--- src/rtl/control_unit_fsm_pkg.sv ---
// Shared definitions for the accumulator-machine sequencer: opcodes, FSM states,
// ALU function codes and the decoded-control bundle.
package control_unit_fsm_pkg;

    localparam int INSTR_W = 8;

    localparam logic [3:0] OP_NOP  = 4'h0;
    localparam logic [3:0] OP_LIT  = 4'h1;
    localparam logic [3:0] OP_ADD  = 4'h2;
    localparam logic [3:0] OP_SUB  = 4'h3;
    localparam logic [3:0] OP_NAND = 4'h4;
    localparam logic [3:0] OP_OUT  = 4'h5;
    localparam logic [3:0] OP_CMP  = 4'h6;
    localparam logic [3:0] OP_JMP  = 4'h8;
    localparam logic [3:0] OP_JC   = 4'h9;
    localparam logic [3:0] OP_JNC  = 4'hA;
    localparam logic [3:0] OP_JZ   = 4'hB;
    localparam logic [3:0] OP_JNZ  = 4'hC;
    localparam logic [3:0] OP_HALT = 4'hF;

    localparam logic [2:0] F_PASSA = 3'b000;
    localparam logic [2:0] F_SUB   = 3'b001;
    localparam logic [2:0] F_PASSB = 3'b010;
    localparam logic [2:0] F_ADD   = 3'b011;
    localparam logic [2:0] F_NAND  = 3'b100;

    typedef enum logic [2:0] {
        FETCH  = 3'd0,
        DECODE = 3'd1,
        EXEC   = 3'd2,
        JADDR  = 3'd3,
        JLOAD  = 3'd4,
        HALT   = 3'd5
    } state_t;

    typedef enum logic [2:0] {
        J_ALWAYS = 3'd0,
        J_C      = 3'd1,
        J_NC     = 3'd2,
        J_Z      = 3'd3,
        J_NZ     = 3'd4
    } jcond_t;

    typedef struct packed {
        logic [2:0] f;
        logic       use_db;
        logic       load_ff;
        logic       drive_r;
        logic       upd_flags;
        logic       is_jump;
        jcond_t     jump_cond;
        logic       is_halt;
    } dec_t;

    function automatic logic jump_taken(input jcond_t cond, input logic cf, input logic zf);
        logic t;
        case (cond)
            J_ALWAYS: t = 1'b1;
            J_C:      t = cf;
            J_NC:     t = ~cf;
            J_Z:      t = zf;
            J_NZ:     t = ~zf;
            default:  t = 1'b0;
        endcase
        return t;
    endfunction

endpackage

--- src/rtl/control_unit_fsm_decoder.sv ---
// Combinational opcode decoder: maps a 4-bit opcode to the datapath control bundle.
// Unassigned opcodes (7, D, E) decode exactly like NOP.
module instr_decoder
    import control_unit_fsm_pkg::*;
(
    input  logic [3:0] i_opcode,
    output dec_t       o_dec
);

    // Opcode to control-bundle lookup.
    always_comb begin
        o_dec = '{f: F_PASSA, use_db: 1'b0, load_ff: 1'b0, drive_r: 1'b0,
                  upd_flags: 1'b0, is_jump: 1'b0, jump_cond: J_ALWAYS, is_halt: 1'b0};
        case (i_opcode)
            OP_NOP:  o_dec.f = F_PASSA;
            OP_LIT:  begin o_dec.f = F_PASSB; o_dec.use_db = 1'b1; o_dec.load_ff = 1'b1; o_dec.upd_flags = 1'b1; end
            OP_ADD:  begin o_dec.f = F_ADD;   o_dec.use_db = 1'b1; o_dec.load_ff = 1'b1; o_dec.upd_flags = 1'b1; end
            OP_SUB:  begin o_dec.f = F_SUB;   o_dec.use_db = 1'b1; o_dec.load_ff = 1'b1; o_dec.upd_flags = 1'b1; end
            OP_NAND: begin o_dec.f = F_NAND;  o_dec.use_db = 1'b1; o_dec.load_ff = 1'b1; o_dec.upd_flags = 1'b1; end
            OP_OUT:  o_dec.drive_r = 1'b1;
            // CMP drives the subtractor for flags only; the accumulator keeps its value
            OP_CMP:  begin o_dec.f = F_SUB;   o_dec.use_db = 1'b1; o_dec.upd_flags = 1'b1; end
            OP_JMP:  begin o_dec.is_jump = 1'b1; o_dec.jump_cond = J_ALWAYS; end
            OP_JC:   begin o_dec.is_jump = 1'b1; o_dec.jump_cond = J_C;      end
            OP_JNC:  begin o_dec.is_jump = 1'b1; o_dec.jump_cond = J_NC;     end
            OP_JZ:   begin o_dec.is_jump = 1'b1; o_dec.jump_cond = J_Z;      end
            OP_JNZ:  begin o_dec.is_jump = 1'b1; o_dec.jump_cond = J_NZ;     end
            OP_HALT: o_dec.is_halt = 1'b1;
            default: o_dec.f = F_PASSA;
        endcase
    end

endmodule

--- src/rtl/control_unit_fsm.sv ---
// Fetch/decode/execute sequencer for the 5-bit accumulator datapath. Reads a synchronous
// program ROM, keeps PC/IR and the C/ZE flags, and drives the ALU/bus controls in EXEC.
module control_unit_fsm
    import control_unit_fsm_pkg::*;
#(
    parameter int PC_W = 12
) (
    input  logic               clk,
    input  logic               reset,
    input  logic [INSTR_W-1:0] instr,
    input  logic               C,
    input  logic               ZE,
    output logic [PC_W-1:0]    pc_addr,
    output logic [2:0]         F,
    output logic [4:0]         operand,
    output logic               enableDB,
    output logic               enableFF,
    output logic               enableR,
    output logic               halted
);

    state_t             r_state, w_state_nxt;
    logic [PC_W-1:0]    r_pc, w_pc_nxt, w_pc_inc;
    logic [INSTR_W-1:0] r_ir, w_ir_nxt;
    logic               r_cf, r_zf, w_cf_nxt, w_zf_nxt;
    logic [3:0]         w_opcode;
    dec_t               w_dec;

    assign pc_addr  = r_pc;
    assign w_pc_inc = r_pc + {{(PC_W-1){1'b0}}, 1'b1};

    // In DECODE the fresh ROM byte is classified; afterwards the latched IR is.
    always_comb begin
        if (r_state == DECODE) begin
            w_opcode = instr[7:4];
        end else begin
            w_opcode = r_ir[7:4];
        end
    end

    instr_decoder u_decoder (
        .i_opcode (w_opcode),
        .o_dec    (w_dec)
    );

    // State, PC, IR and flag registers with synchronous reset.
    always_ff @(posedge clk) begin
        if (reset) begin
            r_state <= FETCH;
            r_pc    <= {PC_W{1'b0}};
            r_ir    <= {INSTR_W{1'b0}};
            r_cf    <= 1'b0;
            r_zf    <= 1'b0;
        end else begin
            r_state <= w_state_nxt;
            r_pc    <= w_pc_nxt;
            r_ir    <= w_ir_nxt;
            r_cf    <= w_cf_nxt;
            r_zf    <= w_zf_nxt;
        end
    end

    // Next-state, register updates and EXEC-only datapath controls.
    always_comb begin
        w_state_nxt = r_state;
        w_pc_nxt    = r_pc;
        w_ir_nxt    = r_ir;
        w_cf_nxt    = r_cf;
        w_zf_nxt    = r_zf;
        F           = F_PASSA;
        operand     = 5'b00000;
        enableDB    = 1'b0;
        enableFF    = 1'b0;
        enableR     = 1'b0;
        halted      = 1'b0;
        case (r_state)
            FETCH: w_state_nxt = DECODE;
            DECODE: begin
                w_ir_nxt = instr;
                // HALT leaves PC pointing at the HALT byte itself
                if (w_dec.is_halt) begin
                    w_state_nxt = HALT;
                end else begin
                    w_pc_nxt    = w_pc_inc;
                    w_state_nxt = w_dec.is_jump ? JADDR : EXEC;
                end
            end
            EXEC: begin
                F           = w_dec.f;
                operand     = w_dec.use_db ? {1'b0, r_ir[3:0]} : 5'b00000;
                enableDB    = w_dec.use_db;
                enableFF    = w_dec.load_ff;
                enableR     = w_dec.drive_r;
                w_state_nxt = FETCH;
                if (w_dec.upd_flags) begin
                    w_cf_nxt = C;
                    w_zf_nxt = ZE;
                end else begin
                    w_cf_nxt = r_cf;
                    w_zf_nxt = r_zf;
                end
            end
            JADDR: w_state_nxt = JLOAD;
            JLOAD: begin
                w_state_nxt = FETCH;
                if (jump_taken(w_dec.jump_cond, r_cf, r_zf)) begin
                    w_pc_nxt = PC_W'({r_ir[3:0], instr});
                end else begin
                    w_pc_nxt = w_pc_inc;
                end
            end
            HALT: halted = 1'b1;
            default: w_state_nxt = FETCH;
        endcase
    end

endmodule
--- config.mk ---
export PLATFORM = ihp-sg13g2
export DESIGN_NAME = control_unit_fsm
export DESIGN_NICKNAME = d
export VERILOG_FILES = /design/src/rtl/control_unit_fsm_pkg.sv /design/src/rtl/control_unit_fsm_decoder.sv /design/src/rtl/control_unit_fsm.sv
export SDC_FILE = /design/constraint.sdc
export NUM_CORES = 1
export LEC_CHECK = 0
export BUFFER_PORTS_ARGS = -buffer_cell sg13g2_buf_2
export CAP_MARGIN = 20
export CELL_PAD_IN_SITES_DETAIL_PLACEMENT = 2
export CELL_PAD_IN_SITES_GLOBAL_PLACEMENT = 2
export CORE_ASPECT_RATIO = 1.1
export CORE_MARGIN = 20
export CORE_UTILIZATION = 32
export CTS_BUF_LIST = sg13g2_buf_2
export DETAILED_ROUTE_END_ITERATION = 8
export PLACE_DENSITY_LB_ADDON = 0.1
export SKIP_CTS_REPAIR_TIMING = 1
export SLEW_MARGIN = 20
export SYNTH_ARGS = -nofsm -noshare
export SYNTH_HDL_FRONTEND = slang
export SYNTH_SLANG_ARGS = --single-unit
--- constraint.sdc ---
create_clock -name clk -period 1.55 [get_ports clk]
set_input_delay 0.465 -clock clk [delete_from_list [all_inputs] [get_ports clk]]
set_output_delay 0.465 -clock clk [all_outputs]
set_load 0.01 [all_outputs]
==> impl_metrics.py, run 1 <==
metrics = {
    "die": {
        "n_tap_cell": 0,
        "num_io_pins": 36,
        "dieArea_mm2": 0.0195,
        "die_w_um": 135,
        "die_h_um": 145,
        "core_mm2": 0.00929,
        "rows": 26,
        "start_util_pct": 34.2,
    },
    "cts": {
        "clk_path_buf_depth": 2,
        "path_clk_slew_ps": 80,
        "htree_num_levels": 2,
        "clkLatencyLatePin_ps": 230,
        "cts_tree": "done",
        "numCtsBuffers": 5,
        "cts_root_buf": "buf_2",
        "cts_sinks": 25,
    },
    "pwr": {
        "clkPwrFrac_pct": 15.6,
        "swShare_pct": 25.2,
        "share_comb_of_total_power_pct": 22.1,
        "power_density_mw_per_mm2": 345,
        "p_int_mw": 1.11,
        "p_sw_mw": 0.376,
        "seqPwrFrac_pct": 62.3,
        "power.leakage_nw": 316,
        "vdd_drop_max_mv": 3.08,
    },
    "grt": {
        "grt_max_degree": 9,
        "overflow": 0,
        "grt_pass1_vias": 2107,
        "grt_pass1_wl_um": 14400,
        "grt_antenna_before_repair": 0,
        "grt_use_total_pct": 6.56,
    },
    "timing": {
        "hold_violations": 0,
        "fin_skew_ps": 23.9,
        "slew_violations": 0,
        "clock.fmax_mhz": 555,
        "finalSetupTns_ps": -3740,
        "relSlewSlack_pct": 91.4,
        "holdWs_ps": 339,
        "rsz0062_at_grt": "yes",
        "finalCritPeriodShare_pct": 116,
        "worstMarginPinSlew_ps": 216,
        "drv_fanout": 0,
        "setup_viol": 22,
        "worst_slack_ps": -252,
        "period_needed_ps": 1800,
    },
    "placement": {
        "dpl_cell_area_mm2": 0.00400,
        "dp_hpwl_um": 7570,
        "gp_congestion": 0.502,
        "portBuffers": 34,
    },
    "setup_path": {
        "cp.required_ps": 1080,
        "path_max_fanout": 6,
        "worstSetupEndpointType": "primary output",
        "r2r_slack_ps": -160,
        "crit_type": "flip-flop to primary output",
        "worstPathArrival_ps": 1340,
        "critical_path.startpoint_type": "flip-flop",
    },
    "yosys": {
        "synth_cell_types": 35,
        "synth_area_leaders": "dfrbpq_1 (39%), nand2_1 (7.8%), a21oi_1 (6.6%)",
        "synth.avg_cell_area_um2": 13.8,
        "synthesis.instances": 231,
        "ys_ff_latch": 25,
        "synth_top_cell_by_area": "dfrbpq_1",
        "syn_area_mm2": 0.00318,
        "yosysWarnings": 1,
        "yosysTopAreaCellShare_pct": 38.6,
        "ys_seq_area_share_pct": 38.6,
    },
    "detailed_routing": {
        "routedWlPerCell_um": 27.5,
        "first_iter_violations": 97,
        "drtPass1Iterations": 4,
        "ant_nets": 0,
        "vias_per_cell": 5.80,
        "routed-via-count": 2024,
        "drt-total-wl_um": 9580,
        "drc": 0,
    },
    "job": {
        "maxCapViolCount": 0,
    },
    "layout": {
        "finalNetCount": 360,
        "fin_util_pct": 46.5,
        "area_growth_pct": 36.0,
        "design_area_mm2": 0.00432,
        "n_antenna_cell": 0,
        "drive_above_1_share_pct": 25.5,
    },
    "hold_path": {
        "hp-class": "flip-flop to flip-flop",
    },
    "run_status": {
        "status": "complete, but fails checks",
        "violations": "negative setup slack",
    },
}
cells in the mapped netlist (all sizes together):
cell type  number
inv             7
nand4           9
or2             2
and4            4
xor2            1
nand3b          1
o21ai          16
or4             3
nand3          12
dfrbpq         25
nor2b           8
a21o            3
nand2          34
a21oi          24
buf            12
nand2b          3
and2           14
nor2           10
tielo           1
a22oi           2
nor4            5
tiehi           1
nor3           19
a221oi          5
and3            2
mux2            2
xnor2           6
power by group through the flow:
stage	combinational (mW)	sequential, mW	clock [mW]
floorplan	0.154	0.944	0
global placement	0.274	0.949	0
detailed placement	0.285	0.949	0
CTS	0.286	0.926	0.244
global route	0.362	0.929	0.264
finish	0.330	0.929	0.233
cell families (layout without fill, tap and decap cells):
family	Yosys count	in the layout	synth area share (%)
flops	25	25	38.6
buf+inv	19	113	4.80
xor+xnor	7	7	3.20
mux	2	2	1.14
simple gates	126	126	36.0
other cells	2	26	0.457
compound gates	50	50	15.8
critical path: stages, from the launching register on:
cell and delay [ps]:
dfrbpq_2 230, nor2b_2 160, buf_8 110, nand2_2 60, mux2_1 160, nand2_2 60, a21oi_2 140, and2_1 120
buf_2 80
cells in the final DEF (no fill, tap or decap), types with 2 or more instances in the layout:
cell type,n
nor2b_1,7
dfrbpq_1,23
and2_1,13
a21o_1,2
nor4_1,2
nand2_2,5
a22oi_1,2
nand2b_1,2
nor2_1,6
dfrbpq_2,2
nor3_1,10
a21oi_2,5
nand2_1,29
nor2_2,4
buf_8,4
or2_1,2
nor4_2,3
inv_1,9
or4_1,3
nand3_1,12
nor3_2,9
o21ai_1,16
a21oi_1,19
mux2_1,2
buf_2,51
buf_1,48
a221oi_1,5
and4_1,4
nand4_1,9
xnor2_1,6
tiehi,25
final timing paths:
kind / from / to / cells after the start
min: r_ir[3] / r_ir[3] / 2
max reg2reg: r_state[0] / pc_addr[5] / 10
min reg2reg: r_ir[3] / r_ir[3] / 2
max: r_state[0] / operand[2] / 8
final cells by class:
| class | count | area [um^2] |
|---|---|---|
| clock buffers | 5 | 45.4 |
| clock inverters | 3 | 16.3 |
| fillers | 655 | 4970 |
| inverters | 7 | 39.9 |
| multi-input cells | 185 | 1940 |
| flip-flops and latches | 25 | 1230 |
| tie cells | 26 | 189 |
| repair buffers | 98 | 860 |
flip-flops by register name, summed over array words and instances, names as in the netlist:
name and flops:
pc_addr 12, r_ir 8, r_state 3, r_cf 1, r_zf 1
per-layer routing:
layer   track usage (%)  vias to the layer above  wire [um]
Metal5                0                        -          0
Metal4                0                        0        255
Metal3             9.63                       43       3780
Metal2             17.4                      925       5550
Metal1                -                     1056          -
per-stage QoR:
step,cells,total power [mW],setup WS [ps]
after floorplan,255,1.10,26.1
after global placement,331,1.22,-85.1
after detailed placement,331,1.23,-140
after CTS,339,1.46,-367
after global routing,349,1.56,-373
final,349,1.49,-252
(Power assumes the default switching activity.)
==> run 2, diff against run 1 <==
- SETUP_SLACK_MARGIN: unset -> 0.15
==> impl_metrics.py, run 2 (synthesized netlist as in run 1, its figures left out) <==
metrics = {
    "detailed_routing": {
        "ant_nets": 0,
        "drt-total-wl_um": 10200,
        "first_iter_violations": 176,
        "drc": 0,
        "vias_per_cell": 5.88,
        "routed-via-count": 2095,
        "routedWlPerCell_um": 28.6,
        "drtPass1Iterations": 4,
    },
    "layout": {
        "multi_input_area_mm2": 0.00191,
        "layout_commonest_cell": "buf_1",
        "layout_common_cells": "buf_1 (56), buf_2 (49), nand2_1 (29), tiehi (25), dfrbpq_1 (23)",
        "drive_above_1_share_pct": 23.9,
        "area_growth_pct": 36.6,
        "n_antenna_cell": 0,
        "finalNetCount": 367,
        "register_area_mm2": 0.00123,
        "fillers": 663,
        "largest_reg_flops": 12,
        "fin_util_pct": 46.7,
    },
    "setup_path": {
        "critical_path.startpoint_type": "flip-flop",
        "r2r-start": "r_state[0]",
        "worstPathArrival_ps": 1460,
        "r2r-end": "pc_addr[9]",
        "path_max_fanout": 6,
        "cp.required_ps": 1080,
        "cp-startpoint": "r_state[0]",
        "r2r_slack_ps": -230,
        "worstSetupEndpointType": "primary output",
        "cp-endpoint": "F[1]",
        "r2r_cells": 12,
        "crit_type": "flip-flop to primary output",
    },
    "die": {
        "dieArea_mm2": 0.0195,
        "die_w_um": 135,
        "rows": 26,
        "core_mm2": 0.00929,
        "start_util_pct": 34.2,
        "n_tap_cell": 0,
        "num_io_pins": 36,
        "die_h_um": 145,
    },
    "placement": {
        "portBuffers": 34,
        "dp_hpwl_um": 7760,
        "gp_congestion": 0.488,
    },
    "cts": {
        "path_clk_slew_ps": 110,
        "htree_num_levels": 2,
        "cts_tree": "done",
        "clk_path_buf_depth": 2,
        "numCtsBuffers": 5,
        "cts_sinks": 25,
        "cts_root_buf": "buf_2",
        "clkLatencyLatePin_ps": 240,
    },
    "grt": {
        "grt_pass1_vias": 2177,
        "grt_antenna_before_repair": 0,
        "grt_use_total_pct": 6.74,
        "grt_pass1_wl_um": 14800,
        "grt_max_degree": 9,
        "overflow": 0,
    },
    "run_status": {
        "violations": "negative setup slack",
        "status": "complete, but fails checks",
    },
    "timing": {
        "hold_violations": 0,
        "worst_slack_ps": -370,
        "finalSetupTns_ps": -5630,
        "relSlewSlack_pct": 90.9,
        "period_needed_ps": 1920,
        "setup_viol": 22,
        "finalCritPeriodShare_pct": 124,
        "rsz0062_at_grt": "yes",
        "drv_fanout": 0,
        "fin_skew_ps": 27.9,
        "clock.fmax_mhz": 521,
        "holdWs_ps": 346,
        "slew_violations": 0,
        "worstMarginPinSlew_ps": 229,
    },
    "pwr": {
        "vdd_drop_max_mv": 5.24,
        "power.leakage_nw": 317,
        "power_density_mw_per_mm2": 348,
    },
    "hold_path": {
        "hp-class": "flip-flop to flip-flop",
    },
    "job": {
        "maxCapViolCount": 0,
    },
}
[run 2: worst min-delay path by stage]
stage               endpoint     from  slack, ps  depth (start not counted)
floorplan            r_ir[3]  r_ir[3]        290                          2
global placement        r_cf     r_cf        320                          2
detailed placement   r_ir[3]  r_ir[3]        330                          2
CTS                  r_ir[3]  r_ir[3]        360                          2
global route            r_cf     r_cf        380                          2
finish               r_ir[3]  r_ir[3]        350                          2
[run 2: metal layers]
layer	track usage, %	routed length, um
Metal2	18.0	6040
Metal3	9.69	3890
Metal4	0.140	240
Metal5	0	0
[run 2: layout make-up]
class / instances / area share [%]
multi-input combinational: 185 / 43.9
sequential: 25 / 28.3
timing repair buffer: 105 / 21.1
tie: 26 / 4.35
clock buffer: 5 / 1.05
inverter: 7 / 0.920
clock inverter: 3 / 0.376
[run 2: worst max-delay path, cell delays in order, from the launching register on]
cell      delay, ps
dfrbpq_2        230
nor2b_2         180
buf_1           130
nand3_1         150
nand2_2          70
buf_1           130
xnor2_1         110
nor3_1          100
buf_2           110
[run 2: per-stage QoR]
stage	area [um^2]	setup slack, ps	std cells	total power [mW]
global route	4340	-460	356	1.57
finish	4340	-370	356	1.51
CTS	4100	-382	341	1.46
detailed placement	4040	-177	333	1.24
floorplan	3410	69.0	255	1.10
global placement	4040	-92.3	333	1.23
[run 2: where the power goes]
part	switching, mW	internal (mW)
clock network	0.170	0.0715
logic	0.202	0.141
registers	0.0212	0.906
total	0.393	1.12
==> run 3, diff against run 2 <==
==> constraint.sdc (replaced) <==
create_clock -name clk -period 1.55 [get_ports clk]
set_input_delay 0.465 -clock clk [delete_from_list [all_inputs] [get_ports clk]]
set_output_delay 0.465 -clock clk [all_outputs]
set_load 0.005 [all_outputs]
==> impl_metrics.py, run 3 (synthesized netlist as in run 1, its figures left out) <==
metrics = {
    "run_status": {
        "status": "complete, but fails checks",
        "violations": "negative setup slack",
    },
    "timing": {
        "fin_skew_ps": 20.1,
        "holdWs_ps": 342,
        "period_needed_ps": 1830,
        "setup_viol": 22,
        "drv_fanout": 0,
        "finalCritPeriodShare_pct": 118,
        "worst_slack_ps": -285,
        "finalSetupTns_ps": -3980,
        "worstMarginPinSlew_ps": 226,
        "hold_violations": 0,
        "relSlewSlack_pct": 91.0,
        "clock.fmax_mhz": 545,
        "slew_violations": 0,
        "rsz0062_at_grt": "yes",
    },
    "layout": {
        "n_antenna_cell": 0,
        "layout_common_cells": "buf_1 (63), buf_2 (48), nand2_1 (29), tiehi (25), dfrbpq_1 (23)",
        "fillers": 673,
        "layout_commonest_cell": "buf_1",
        "design_area_mm2": 0.00434,
        "area_growth_pct": 36.5,
        "largest_reg_flops": 12,
        "drive_above_1_share_pct": 23.1,
        "finalNetCount": 371,
    },
    "pwr": {
        "power_density_mw_per_mm2": 345,
        "vdd_drop_max_mv": 3.15,
        "power.leakage_nw": 315,
        "power_mw": 1.49,
    },
    "detailed_routing": {
        "drt-total-wl_um": 9830,
        "drc": 0,
        "ant_nets": 0,
        "drtPass1Iterations": 4,
        "first_iter_violations": 115,
        "top_layer_used": "Metal4",
        "vias_per_cell": 5.74,
        "wl_metal2_um": 5740,
        "routedWlPerCell_um": 27.3,
        "wl_metal3_um": 3820,
        "routed-via-count": 2068,
        "routed-wl-metal4_um": 269,
    },
    "setup_path": {
        "crit_type": "flip-flop to primary output",
        "critical_path.startpoint_type": "flip-flop",
        "worstSetupEndpointType": "primary output",
        "worstPathArrival_ps": 1370,
        "cp.required_ps": 1080,
        "r2r_cells": 9,
        "path_max_fanout": 7,
    },
    "cts": {
        "cts_sinks": 25,
        "clk_path_buf_depth": 2,
        "path_clk_slew_ps": 100,
        "numCtsBuffers": 5,
        "cts_tree": "done",
        "cts_root_buf": "buf_2",
        "clkLatencyLatePin_ps": 230,
        "htree_num_levels": 2,
    },
    "die": {
        "dieArea_mm2": 0.0195,
        "core_mm2": 0.00929,
        "rows": 26,
        "die_w_um": 135,
        "start_util_pct": 34.2,
        "num_io_pins": 36,
        "n_tap_cell": 0,
        "die_h_um": 145,
    },
    "grt": {
        "grt_pass1_vias": 2118,
        "overflow": 0,
        "grt_use_total_pct": 6.68,
        "grt_pass1_wl_um": 14600,
        "grt_antenna_before_repair": 0,
        "grt_max_degree": 9,
    },
    "placement": {
        "place_ws_ps": -149,
        "portBuffers": 34,
        "dp_hpwl_um": 7540,
        "dpl_cell_area_mm2": 0.00400,
        "gp_congestion": 0.487,
    },
    "hold_path": {
        "holdPathStages": 2,
        "hp-class": "flip-flop to flip-flop",
    },
    "job": {
        "maxCapViolCount": 0,
    },
}
run 3: cell count changes in the layout (fill, tap and decap cells not counted), sizes merged:
cell  previous run  this run
buf            110       114
run 3: cell type report:
cell class	count	area (um^2)	share of cell area (%)
multi-input combinational	185	1910	44.0
sequential	25	1230	28.3
timing repair buffer	109	909	21.0
tie	26	189	4.35
clock buffer	5	45.4	1.05
inverter	7	39.9	0.921
clock inverter	3	16.3	0.377
run 3: critical path, cell delays in order (launching register included):
cell      delay (ps)
dfrbpq_2         230
nor2b_2          210
nand3_1          160
nand2_1          100
buf_1            140
xnor2_1          120
nor3_2            80
buf_2            100
run 3: per-layer routing:
layer   vias up  global-route usage [%]
Metal1     1076                       -
Metal2      955                    17.8
Metal3       37                    9.60
Metal4        0                   0.163
Metal5        -                       0
run 3: per-stage QoR:
stage / instances / util, %
after floorplan: 255 / -
after global placement: 330 / 43.0
after detailed placement: 330 / 43.0
after CTS: 338 / 43.7
after global routing: 360 / 46.7
final: 360 / 46.7
run 3: final timing paths:
| path | from | endpoint | slack, ps |
|---|---|---|---|
| max | r_state[0] | F[1] | -280 |
| min | r_ir[3] | r_ir[3] | 340 |
| max reg2reg | r_state[0] | pc_addr[6] | -160 |
| min reg2reg | r_ir[3] | r_ir[3] | 340 |
run 3: power by group:
group	switching, mW	total (mW)	internal [mW]
Combinational	0.195	0.331	0.136
Clock	0.165	0.236	0.0714
Sequential	0.0213	0.927	0.906
Total	0.381	1.49	1.11
